[config.mk]
export PLATFORM = asap7
export DESIGN_NAME = panda_mem_arbiter
export DESIGN_NICKNAME = d
export VERILOG_FILES = /design/src/rtl/panda_mem_pkg.sv /design/src/rtl/panda_rr_arb2.sv /design/src/rtl/panda_mem_arbiter.sv
export SDC_FILE = /design/constraint.sdc
export NUM_CORES = 1
export LEC_CHECK = 0
export ABC_AREA = 1
export BUFFER_PORTS_ARGS = -buffer_cell BUFx2_ASAP7_75t_R
export CAP_MARGIN = 0
export CORE_ASPECT_RATIO = 0.75
export CORE_UTILIZATION = 25
export CORNER = TC
export DETAILED_ROUTE_END_ITERATION = 12
export HOLD_SLACK_MARGIN = 6.0
export PLACE_DENSITY = 0.77
export SLEW_MARGIN = 20
export SYNTH_ARGS = -nofsm -noshare
export SYNTH_HDL_FRONTEND = slang
export SYNTH_HIERARCHICAL = 1
export SYNTH_MINIMUM_KEEP_SIZE = 0
export SYNTH_SLANG_ARGS = --single-unit
[constraint.sdc]
# times in ps, capacitances in fF
create_clock -name clk_i -period 200 [get_ports clk_i]
set_input_delay 10 -clock clk_i [delete_from_list [all_inputs] [get_ports clk_i]]
set_output_delay 10 -clock clk_i [all_outputs]
set_load 1 [all_outputs]
[src/rtl/panda_mem_pkg.sv]
// panda_mem_pkg: shared types for the instruction/data memory arbiter.
package panda_mem_pkg;
  typedef enum logic {PORT_INSTR, PORT_DATA} mem_port_e;
  typedef enum logic {ARB_RR, ARB_DATA_PRIO} arb_mode_e;
  typedef struct packed {
    logic      valid;
    mem_port_e port;
  } mem_owner_t;
endpackage

[src/rtl/panda_rr_arb2.sv]
// panda_rr_arb2: two-way round-robin or data-priority arbiter; bit 0 = instr, bit 1 = data.
module panda_rr_arb2
  import panda_mem_pkg::*;
#(
  parameter arb_mode_e Mode = ARB_RR
) (
  input  logic       clk_i,
  input  logic       rst_i,
  input  logic [1:0] req_i,
  output logic [1:0] gnt_o
);
  mem_port_e last_q, last_d;
  logic pick_data;
  always_comb begin
    pick_data = (Mode == ARB_DATA_PRIO) || (last_q == PORT_INSTR);
    gnt_o = rst_i ? 2'b00 : (req_i == 2'b11) ? (pick_data ? 2'b10 : 2'b01) : req_i;
    last_d = gnt_o[1] ? PORT_DATA : gnt_o[0] ? PORT_INSTR : last_q;
  end
  // Reset to DATA so the first conflict after reset goes to the boot fetch.
  always_ff @(posedge clk_i)
    if (rst_i) last_q <= PORT_DATA;
    else last_q <= last_d;
endmodule

[src/rtl/panda_mem_arbiter.sv]
// panda_mem_arbiter: shares one single-port RAM between fetch and load/store ports,
// tracking read ownership through the RAM read latency.
module panda_mem_arbiter
  import panda_mem_pkg::*;
#(
  parameter int        AddrWidth   = 5,
  parameter int        ReadLatency = 1,
  parameter arb_mode_e ArbMode     = ARB_RR
) (
  input  logic                 clk_i,
  input  logic                 rst_i,
  input  logic                 instr_req_i,
  input  logic [31:0]          instr_addr_i,
  output logic                 instr_gnt_o,
  output logic                 instr_rvalid_o,
  output logic [31:0]          instr_rdata_o,
  input  logic                 data_req_i,
  input  logic [31:0]          data_addr_i,
  input  logic [3:0]           data_we_i,
  input  logic [31:0]          data_wdata_i,
  output logic                 data_gnt_o,
  output logic                 data_rvalid_o,
  output logic [31:0]          data_rdata_o,
  output logic                 mem_ce_o,
  output logic [3:0]           mem_we_o,
  output logic [AddrWidth-1:0] mem_addr_o,
  output logic [31:0]          mem_wdata_o,
  input  logic [31:0]          mem_rdata_i
);
  logic [1:0] gnt;
  mem_owner_t own_d, own_out;
  mem_owner_t pipe_q [ReadLatency];
  logic unused_addr;
  assign unused_addr = ^{instr_addr_i[31:AddrWidth+2], instr_addr_i[1:0],
                         data_addr_i[31:AddrWidth+2], data_addr_i[1:0]};
  panda_rr_arb2 #(.Mode(ArbMode)) u_arb (
    .clk_i (clk_i),
    .rst_i (rst_i),
    .req_i ({data_req_i, instr_req_i}),
    .gnt_o (gnt)
  );
  always_comb begin
    instr_gnt_o = gnt[0];
    data_gnt_o = gnt[1];
    mem_ce_o = |gnt;
    mem_we_o = gnt[1] ? data_we_i : 4'b0;
    mem_addr_o = gnt[1] ? data_addr_i[AddrWidth+1:2] : instr_addr_i[AddrWidth+1:2];
    mem_wdata_o = data_wdata_i;
    own_d = '{valid: |gnt, port: (gnt[1] ? PORT_DATA : PORT_INSTR)};
    own_out = pipe_q[ReadLatency-1];
    instr_rvalid_o = !rst_i && own_out.valid && own_out.port == PORT_INSTR;
    data_rvalid_o = !rst_i && own_out.valid && own_out.port == PORT_DATA;
    instr_rdata_o = instr_rvalid_o ? mem_rdata_i : 32'b0;
    data_rdata_o = data_rvalid_o ? mem_rdata_i : 32'b0;
  end
  // Owner shift register aligned with the RAM read latency; reset drops in-flight reads.
  always_ff @(posedge clk_i)
    if (rst_i) begin
      for (int i = 0; i < ReadLatency; i++) pipe_q[i] <= '0;
    end else begin
      pipe_q[0] <= own_d;
      for (int i = 1; i < ReadLatency; i++) pipe_q[i] <= pipe_q[i-1];
    end
endmodule

# After elaboration in Yosys (flattened, before gate mapping)

Memories as Yosys holds them, arrays and structs flattened.
Index checks and enable logic that the tools add are counted.

Eq/ne operators: 1
Mux-type cells: 13
Bitwise logic cells: 1
Reductions and logical operators: 7

Operators by type and width:

| kind                                  | count |
|---|---|
| 32-bit two-way mux                    | 2 |
| 2-bit two-way mux                     | 4 |
| 2-bit OR reduction                    | 3 |
| 1-bit two-way mux                     | 5 |
| 5-bit two-way mux                     | 1 |
| 4-bit two-way mux                     | 1 |
| 1-bit logical AND                     | 3 |
| 2-bit == test (second input constant) | 1 |
| 1-bit logical NOT                     | 1 |
| 1-bit inverter                        | 1 |

Flip-flop bits (word level): 1
RAM bits: 2
Input bits: 136
Memories kept: 1

Memories:

| memory | words | bits a word | read ports | clocked after Yosys merged registers in | write ports | RTL line                | RTL |
|---|---|---|---|---|---|---|---|
| pipe_q | 1     | 2           | 1          | 0                                       | 1           | panda_mem_arbiter.sv:32 | `mem_owner_t pipe_q [ReadLatency];` |

# Logic depth before layout (Yosys ltp)

Gate-level depths: netlist (run 1).

Word-level depth: 5
Depth in mapped cells: 6

# Modules after synthesis

Netlist (run 1), hierarchy kept.

Modules (own cells, without submodules):

| module            | instances | cells an instance | area an instance (um^2) | sequential area each (um^2) |
|---|---|---|---|---|
| panda_mem_arbiter | 1         | 167               | 14.653                  | 0.583 |
| panda_rr_arb2     | 1         | 13                | 1.400                   | 0.292 |

# Worst setup path after synthesis (run 1)

OpenSTA, ideal clock, no wires.

Path type: register to register
Start: register u_arb.last_q
End: memory pipe_q[0][0] (netlist bit)
Library setup time: 17.9 ps
Data arrival time: 187.1 ps
Required time: 182.1 ps
Path slack: -4.9 ps
Cell stages (with the launch flop): 6
Path through: DFFHQNx1 > NOR2x1 > NOR2x1 > BUFx3 > BUFx2 > AND2x2

Longest elaborated chain between the ends: 5

RTL lines:

| what                               | RTL line                | RTL |
|---|---|---|
| start: declaration                 | panda_rr_arb2.sv:12     | `mem_port_e last_q, last_d;` |
| start signal: assignment           | panda_rr_arb2.sv:22     | `else last_q <= last_d;` |
| 2-bit two-way mux (3 in a row)     | panda_rr_arb2.sv:16     | `gnt_o = rst_i ? 2'b00 : (req_i == 2'b11) ? (pick_data ? 2'b10 : 2'b01) : req_i;` |
| via data_gnt_o                     | panda_mem_arbiter.sv:21 | `output logic data_gnt_o,` |
| 1-bit two-way mux                  | panda_mem_arbiter.sv:49 | `own_d = '{valid: \|gnt, port: (gnt[1] ? PORT_DATA : PORT_INSTR)};` |
| 2-bit two-way mux (no source line) | -                       |  |
| end: declaration                   | panda_mem_arbiter.sv:32 |  |

The timed path passes the listed nets, and every way through them passes these cells.

# Worst setup path in the final report (run 1)

Start: memory pipe_q[0][1] (netlist bit)
End: output port instr_rdata_o[4]

Longest elaborated chain between the ends: 4

RTL lines:

| what                           | RTL line                | RTL |
|---|---|---|
| memory 1 x 2 bit               | -                       |  |
| 1-bit logical AND (2 in a row) | panda_mem_arbiter.sv:51 | `instr_rvalid_o = !rst_i && own_out.valid && own_out.port == PORT_INSTR;` |
| 32-bit two-way mux             | panda_mem_arbiter.sv:53 | `instr_rdata_o = instr_rvalid_o ? mem_rdata_i : 32'b0;` |
| end: declaration               | panda_mem_arbiter.sv:16 | `output logic [31:0] instr_rdata_o,` |

No other way between the ends.

==> results of run 1 <==
-- path summary, 6_finish.rpt --
check               start          endpoint  slack [ps]  cells past startpoint
max reg2reg  u_arb/last_q      pipe_q[0][1]          26                      5
min           instr_req_i      u_arb/last_q           8                      4
min reg2reg  u_arb/last_q      u_arb/last_q          92                      4
max          pipe_q[0][1]  instr_rdata_o[4]         -12                      5
-- cell families after synthesis --
group                  count (synthesis)  share of synthesized area, %
flip-flops                             3                          5.45
buffers and inverters                 84                          37.7
AND/OR/NAND/NOR                       87                          52.5
AO/OA/AOI/OAI                          6                          4.36
-- cell usage after synthesis (all sizes together) --
library cell,n,area share [%]
NAND2,11,7.1
NOR2,68,41
DFFHQN,3,5.4
AOI21,1,0.73
OAI21,5,3.6
BUF,40,25
AND2,7,3.8
INV,44,12
OR2,1,0.54
-- state kept, by name, indices dropped and copies added (netlist names) --
| signal | flops |
|---|---|
| pipe_q | 2 |
| u_arb/last_q | 1 |
-- cell type report --
| type | count | area [sq um] | share of cell area [%] |
|---|---|---|---|
| repair buffers | 139 | 11.6 | 44.8 |
| multi-input cells | 93 | 9.65 | 37.4 |
| inverters | 44 | 1.98 | 7.67 |
| well taps | 50 | 1.46 | 5.64 |
| flip-flops and latches | 3 | 0.875 | 3.39 |
| clock buffers | 4 | 0.292 | 1.13 |
-- power groups by stage --
stage,registers (mW),logic [mW],clock network [mW]
3_5_place_dp,0.0207,0.0659,0
5_1_grt,0.0199,0.0787,0.0308
6_report,0.0199,0.0749,0.0293
3_3_place_gp,0.0207,0.0651,0
4_1_cts,0.0198,0.0726,0.0297
2_1_floorplan,0.0207,0.0499,0
-- worst max-delay path: stages (launching register included) --
cell,delay (ps)
DFFHQNx1,57
NOR2x2,20
NAND2x2,19
BUFx12f,26
NOR2x1,15
BUFx2,21
-- metal layers --
metal | up-vias | wire, um | GRT usage (%)
M1 | 667 | - | -
M2 | 679 | 141 | 9.37
M3 | 162 | 190 | 9.78
M4 | 134 | 116 | 6.17
M5 | 12 | 117 | 7.19
M6 | 2 | 3 | 0.461
M7 | - | 0 | 0
-- repair_timing --
action | 4_1_cts | 5_1_grt
hold buffers | 2 | 0
setup endpoints to repair | 77 | 76
hold endpoints to repair | 1 | 0
resized for setup | 32 | 22
pin swaps | 3 | 11
cloned | 0 | 2
setup buffers | 2 | 0
==> results.cfg, run 1 <==
[status]
outcome = finished, violations left
violations = setup timing

[placed_design]
post_dp_cell_area_sq_um = 23.4
dp_cells = 323
gp_congestion = 0.539
dpl_worst_slack_ps = 9.34
dp_hpwl_um = 508
portBuffers = 127

[die]
dieArea_sq_um = 101
io-pin-count = 246
die_h_um = 8.94
initial_utilization_pct = 25.9
rows = 25
core_sq_um = 62.0
die_w_um = 11.3

[routing]
viasPerCell = 4.97
postRouteAntennaNets = 0
vias = 1656
first_pass_iters = 2
drt-initial-drc-count = 9
wire_per_inst_um = 1.71
drc_errors = 0
wl_um = 569

[power_and_ir_drop]
seqPwrFrac_pct = 16.0
p_int_mw = 0.0764
switching_share_pct = 38.4
finalPower_mw = 0.124
peakVddDrop_v = 0.00153
power_switching_mw = 0.0476
power_frac_comb_pct = 60.4
p_leak_nw = 29.4
powerDensity_nw_per_um2 = 4800
clkPwrFrac_pct = 23.6

[worst_setup_path]
cp.arrival_ps = 202
crit_required_ps = 190
critPathKind = flip-flop to primary output
cp_max_fo = 23
cp-start-kind = flip-flop
crit_path_end_kind = primary output

[sta]
period_share_pct = 106
holdWs_ps = 8.33
maxSlewViolCount = 0
fmax_ghz = 4.72
fin_skew_ps = 1.36
fin_ws_ps = -11.8
rsz0062_at_grt = true
timing_worst_slew_pin_value_ps = 39.0
hold_violations = 0
setup_tns_ps = -553
period_needed_ps = 212
setup_viol = 76
slew_headroom_pct = 87.8

[global_route]
grt_pass1_vias = 1653
overflow = 0
grtUsageTotal_pct = 6.43
grt_pass1_wl_um = 803
grt_max_degree = 24

[final_layout]
layout.nets = 420
mostFrequentLayoutCell = BUFx2
postLayoutCoreUtil_pct = 41.7
instances_no_fill = 333
layout-drive-gt1-share_pct = 61.5
fillerInstances = 349
antenna_cells = 0
most-common-layout-cells = BUFx2 (104), NOR2x1 (57), INVx1 (40)
design_area_sq_um = 25.8
syn_to_final_growth_pct = 60.9

[clocking]
cts.sinks = 3
clockBufferDepth = 2
cts_htree_levels = 1
cts-root-buf = BUFx2
path_clk_slew_ps = 10
cts_tree = built
clk_latency_ps = 34
cts_buffers = 3

[logic_synthesis]
ys_seq_area_share_pct = 5.45
yosys_register_bits = 3
synth_cell_types = 14
synth_warnings = 33
synth_fp_nets = 316
synthCells = 180
syn_avg_cell_area_sq_um = 0.0892
netlist_area_sq_um = 16.1

[worst_hold_path]
hp-class = input port to flip-flop

[run]
max-cap-violations = 0
Note: power is estimated with default switching activity, not from simulation.
==> run 2: changes to the inputs <==
--- a/config.mk
+++ b/config.mk
@@ -14,6 +14,7 @@
 export DETAILED_ROUTE_END_ITERATION = 12
 export HOLD_SLACK_MARGIN = 6.0
 export PLACE_DENSITY = 0.77
+export SKIP_CTS_REPAIR_TIMING = 1
 export SLEW_MARGIN = 20
 export SYNTH_ARGS = -nofsm -noshare
 export SYNTH_HDL_FRONTEND = slang
==> constraint.sdc (replaced) <==
# times in ps, capacitances in fF
create_clock -name clk_i -period 200 [get_ports clk_i]
set_input_delay 20 -clock clk_i [delete_from_list [all_inputs] [get_ports clk_i]]
set_output_delay 20 -clock clk_i [all_outputs]
set_load 1 [all_outputs]
==> results.cfg, run 2 (synthesis gave the netlist of run 1 again) <==
[run]
max-cap-violations = 0

[die]
core_sq_um = 62.0
io-pin-count = 246
dieArea_sq_um = 101
die_w_um = 11.3
initial_utilization_pct = 25.9
die_h_um = 8.94
rows = 25

[worst_hold_path]
hold_depth = 3
hold_path_end = u_arb/last_q
hp-class = input port to flip-flop
holdCritStartpoint = data_req_i

[sta]
slew_headroom_pct = 86.6
setup_viol = 76
period_share_pct = 114
holdWs_ps = 14.3
period_needed_ps = 228
hold_violations = 0
rsz0062_at_grt = true
fin_skew_ps = 1.96
fmax_ghz = 4.38
timing_worst_slew_pin_value_ps = 42.8
maxSlewViolCount = 0
fin_ws_ps = -28.2

[power_and_ir_drop]
seqPwrFrac_pct = 15.7
peakVddDrop_v = 0.00128
p_leak_nw = 31.3
switching_share_pct = 38.5
power_switching_mw = 0.0488
powerDensity_nw_per_um2 = 4790
clkPwrFrac_pct = 23.4
power_frac_comb_pct = 61.0
p_int_mw = 0.0779

[worst_setup_path]
r2r_setup_slack_ps = 27
cp-start-kind = flip-flop
crit_required_ps = 180
crit_path_end_kind = primary output
cp.arrival_ps = 208
critPathKind = flip-flop to primary output
timing.rr.start = u_arb/last_q
r2r_cells = 5
rr_endpoint = pipe_q[0][1]
cp_max_fo = 18

[placed_design]
dp_cells = 323
portBuffers = 127
dp_hpwl_um = 462
post_dp_cell_area_sq_um = 23.8
gp_congestion = 0.543

[global_route]
grt_pass1_wl_um = 735
grtUsageTotal_pct = 5.81
overflow = 0
grt_max_degree = 19
grt_pass1_vias = 1601

[final_layout]
antenna_cells = 0
mostFrequentLayoutCell = BUFx2
most-common-layout-cells = BUFx2 (96), NOR2x1 (54), INVx1 (40)
fillerInstances = 335
reg_top3 = pipe_q (2), u_arb/last_q (1)
largest_reg_flops = 2
syn_to_final_growth_pct = 64.8
layout-drive-gt1-share_pct = 62.4
instances_no_fill = 332
design_area_sq_um = 26.4
regMostFlops = pipe_q
layout.nets = 419

[status]
violations = setup timing
outcome = finished, violations left

[clocking]
cts.sinks = 3
cts_tree = built
clockBufferDepth = 2
cts-root-buf = BUFx2
cts_htree_levels = 1
cts_buffers = 3
path_clk_slew_ps = 11
clk_latency_ps = 35

[routing]
drc_errors = 0
vias = 1649
first_pass_iters = 2
wl_um = 550
viasPerCell = 4.97
drt-initial-drc-count = 8
wire_per_inst_um = 1.66
postRouteAntennaNets = 0
[run 2: cell count changes in the layout (fill, tap and decap cells not counted), sizes merged]
cell / previous run / this run
BUF: 143 / 142
[run 2: worst max-delay path, cell delays in order, from the launching register on]
cell and delay (ps):
DFFHQNx1 56, NOR2x2 21, NAND2x2 20, BUFx24 30, NOR2x1 14, BUFx2 21
[run 2: layout make-up]
class	count	area (sq um)	share of cell area (%)
Timing Repair Buffer	138	12.0	45.4
Sequential cell	3	0.875	3.31
Multi-Input combinational cell	93	9.83	37.2
Clock buffer	4	0.292	1.10
Tap cell	50	1.46	5.51
Inverter	44	1.98	7.50
[run 2: power by group through the flow]
| stage | clock network (mW) | logic, mW | registers (mW) |
|---|---|---|---|
| global placement | 0 | 0.0673 | 0.0203 |
| CTS | 0.0299 | 0.0684 | 0.0199 |
| floorplan | 0 | 0.0500 | 0.0207 |
| detailed placement | 0 | 0.0682 | 0.0203 |
| finish | 0.0296 | 0.0772 | 0.0198 |
| global route | 0.0317 | 0.0806 | 0.0198 |
[run 2: worst max-delay path by stage]
stage / from / endpoint / slack (ps) / cells past startpoint
after floorplan: u_arb/last_q / mem_we_o[0] / 3 / 5
after global placement: rst_i / mem_addr_o[2] / 15 / 8
after CTS: pipe_q[0][0] / data_rdata_o[2] / -24 / 5
after detailed placement: rst_i / mem_addr_o[0] / 13 / 8
final: pipe_q[0][1] / instr_rdata_o[5] / -28 / 5
after global routing: pipe_q[0][1] / instr_rdata_o[5] / -36 / 5
[run 2: stage by stage]
stage	power, mW	TNS (ps)	worst slack (ps)	util [%]
after detailed placement	0.0886	0	13.0	38.4
after global routing	0.132	-2207	-35.7	42.7
after floorplan	0.0707	0	2.78	-
after CTS	0.118	-1497	-23.7	38.9
after global placement	0.0877	0	15.4	38.4
final	0.127	-1614	-28.2	42.7
[run 2: metal layers]
metal	track usage [%]	wire (um)	vias up
M3	7.90	187	159
M2	9.45	151	697
M1	-	-	665
M7	0	0	-
M5	5.29	79	16
M6	0.395	1	2
M4	6.78	131	110
==> run 3: changes to the inputs <==
--- a/config.mk
+++ b/config.mk
@@ -13,7 +13,9 @@
 export CORNER = TC
 export DETAILED_ROUTE_END_ITERATION = 12
 export HOLD_SLACK_MARGIN = 6.0
+export MAX_ROUTING_LAYER = M5
 export PLACE_DENSITY = 0.77
+export SETUP_SLACK_MARGIN = 20.0
 export SKIP_CTS_REPAIR_TIMING = 1
 export SLEW_MARGIN = 20
 export SYNTH_ARGS = -nofsm -noshare
==> results.cfg, run 3 (synthesis gave the netlist of run 1 again) <==
[final_layout]
multi_input_area_sq_um = 10.4
antenna_cells = 0
most-common-layout-cells = BUFx2 (83), BUFx3 (54), NOR2x1 (43)
regArea_sq_um = 0.875
fillerInstances = 346
largest_reg_flops = 2
layout.nets = 425
syn_to_final_growth_pct = 68.5
regMostFlops = pipe_q
reg_top3 = pipe_q (2), u_arb/last_q (1)
mostFrequentLayoutCell = BUFx2
layout-drive-gt1-share_pct = 66.0

[global_route]
grt_pass1_wl_um = 775
overflow = 0
grtUsageTotal_pct = 7.82
grt_pass1_vias = 1659
grt_max_degree = 15

[sta]
hold_violations = 0
maxSlewViolCount = 0
period_needed_ps = 223
rsz0062_at_grt = true
timing_worst_slew_pin_value_ps = 43.5
setup_tns_ps = -1468
slew_headroom_pct = 86.4
fin_ws_ps = -23.2
fmax_ghz = 4.48
fin_skew_ps = 1.06
setup_viol = 76
period_share_pct = 112
holdWs_ps = 14.9

[die]
dieArea_sq_um = 101
die_h_um = 8.94
initial_utilization_pct = 25.9
die_w_um = 11.3
core_sq_um = 62.0
rows = 25
io-pin-count = 246

[placed_design]
dp_hpwl_um = 499
portBuffers = 127
gp_congestion = 0.569
dpl_worst_slack_ps = 9.65

[clocking]
cts_tree = built
cts_buffers = 3
cts.sinks = 3
path_clk_slew_ps = 9
clk_latency_ps = 34
clockBufferDepth = 2
cts-root-buf = BUFx2
cts_htree_levels = 1

[worst_setup_path]
cp_cell_sequence = NOR2x2 -> NAND2x2 -> BUFx6f -> NOR2x1 -> BUFx2
cp_max_fo = 13
r2r_cells = 6
cp-start-kind = flip-flop
critPathKind = flip-flop to primary output
crit_required_ps = 180
crit_path_top_delay_cell = DFFHQNx1
crit_path_end_kind = primary output
cp.arrival_ps = 203
critPathMaxStageDelay_ps = 56

[routing]
vias = 1694
postRouteAntennaNets = 0
wl_um = 556
drc_errors = 0
viasPerCell = 5.01
wire_per_inst_um = 1.64
drt-initial-drc-count = 9
first_pass_iters = 3

[power_and_ir_drop]
p_leak_nw = 31.6
powerDensity_nw_per_um2 = 4750
peakVddDrop_v = 0.00124

[status]
outcome = finished, violations left
violations = setup timing

[worst_hold_path]
hp-class = input port to flip-flop
hold_depth = 3

[run]
max-cap-violations = 0
[run 3: final cells by class]
class	count	area share (%)
tap	50	5.39
inverter	44	7.33
sequential	3	3.23
multi-input combinational	93	38.3
timing repair buffer	144	44.7
clock buffer	4	1.08
[run 3: stage by stage]
stage	instances	power (mW)	cell area [sq um]	util [%]
floorplan	180	0.0729	16.5	-
global placement	330	0.0898	24.4	39.3
detailed placement	330	0.0903	24.4	39.3
CTS	334	0.119	24.7	39.8
global route	338	0.134	27.0	43.6
finish	338	0.128	27.0	43.6
[run 3: final timing paths]
kind                            slack (ps)           endpoint    startpoint
worst min-delay path                    15       u_arb/last_q         rst_i
worst max-delay path                   -23  instr_rdata_o[17]  pipe_q[0][1]
worst min register to register          98       u_arb/last_q  u_arb/last_q
worst max register to register          22       pipe_q[0][1]  u_arb/last_q
[run 3: routing by layer]
| metal | global-route usage [%] | vias up | routed length [um] |
|---|---|---|---|
| M1 | - | 677 | - |
| M2 | 10.5 | 736 | 161 |
| M3 | 9.49 | 146 | 202 |
| M4 | 5.16 | 135 | 98 |
| M5 | 5.16 | 0 | 93 |
| M6 | - | 0 | 0 |
| M7 | - | - | 0 |
[run 3: power breakdown]
| part | switching (mW) | internal, mW |
|---|---|---|
| Sequential | 0.000719 | 0.0191 |
| Clock | 0.00897 | 0.0199 |
| Combinational | 0.0398 | 0.0398 |
[run 3: worst max-delay path, delay by kind of cell (launching register included)]
family	cells	cell delay [ps]
flip-flops	1	56
buffers and inverters	2	52
AND/OR/NAND/NOR	3	58
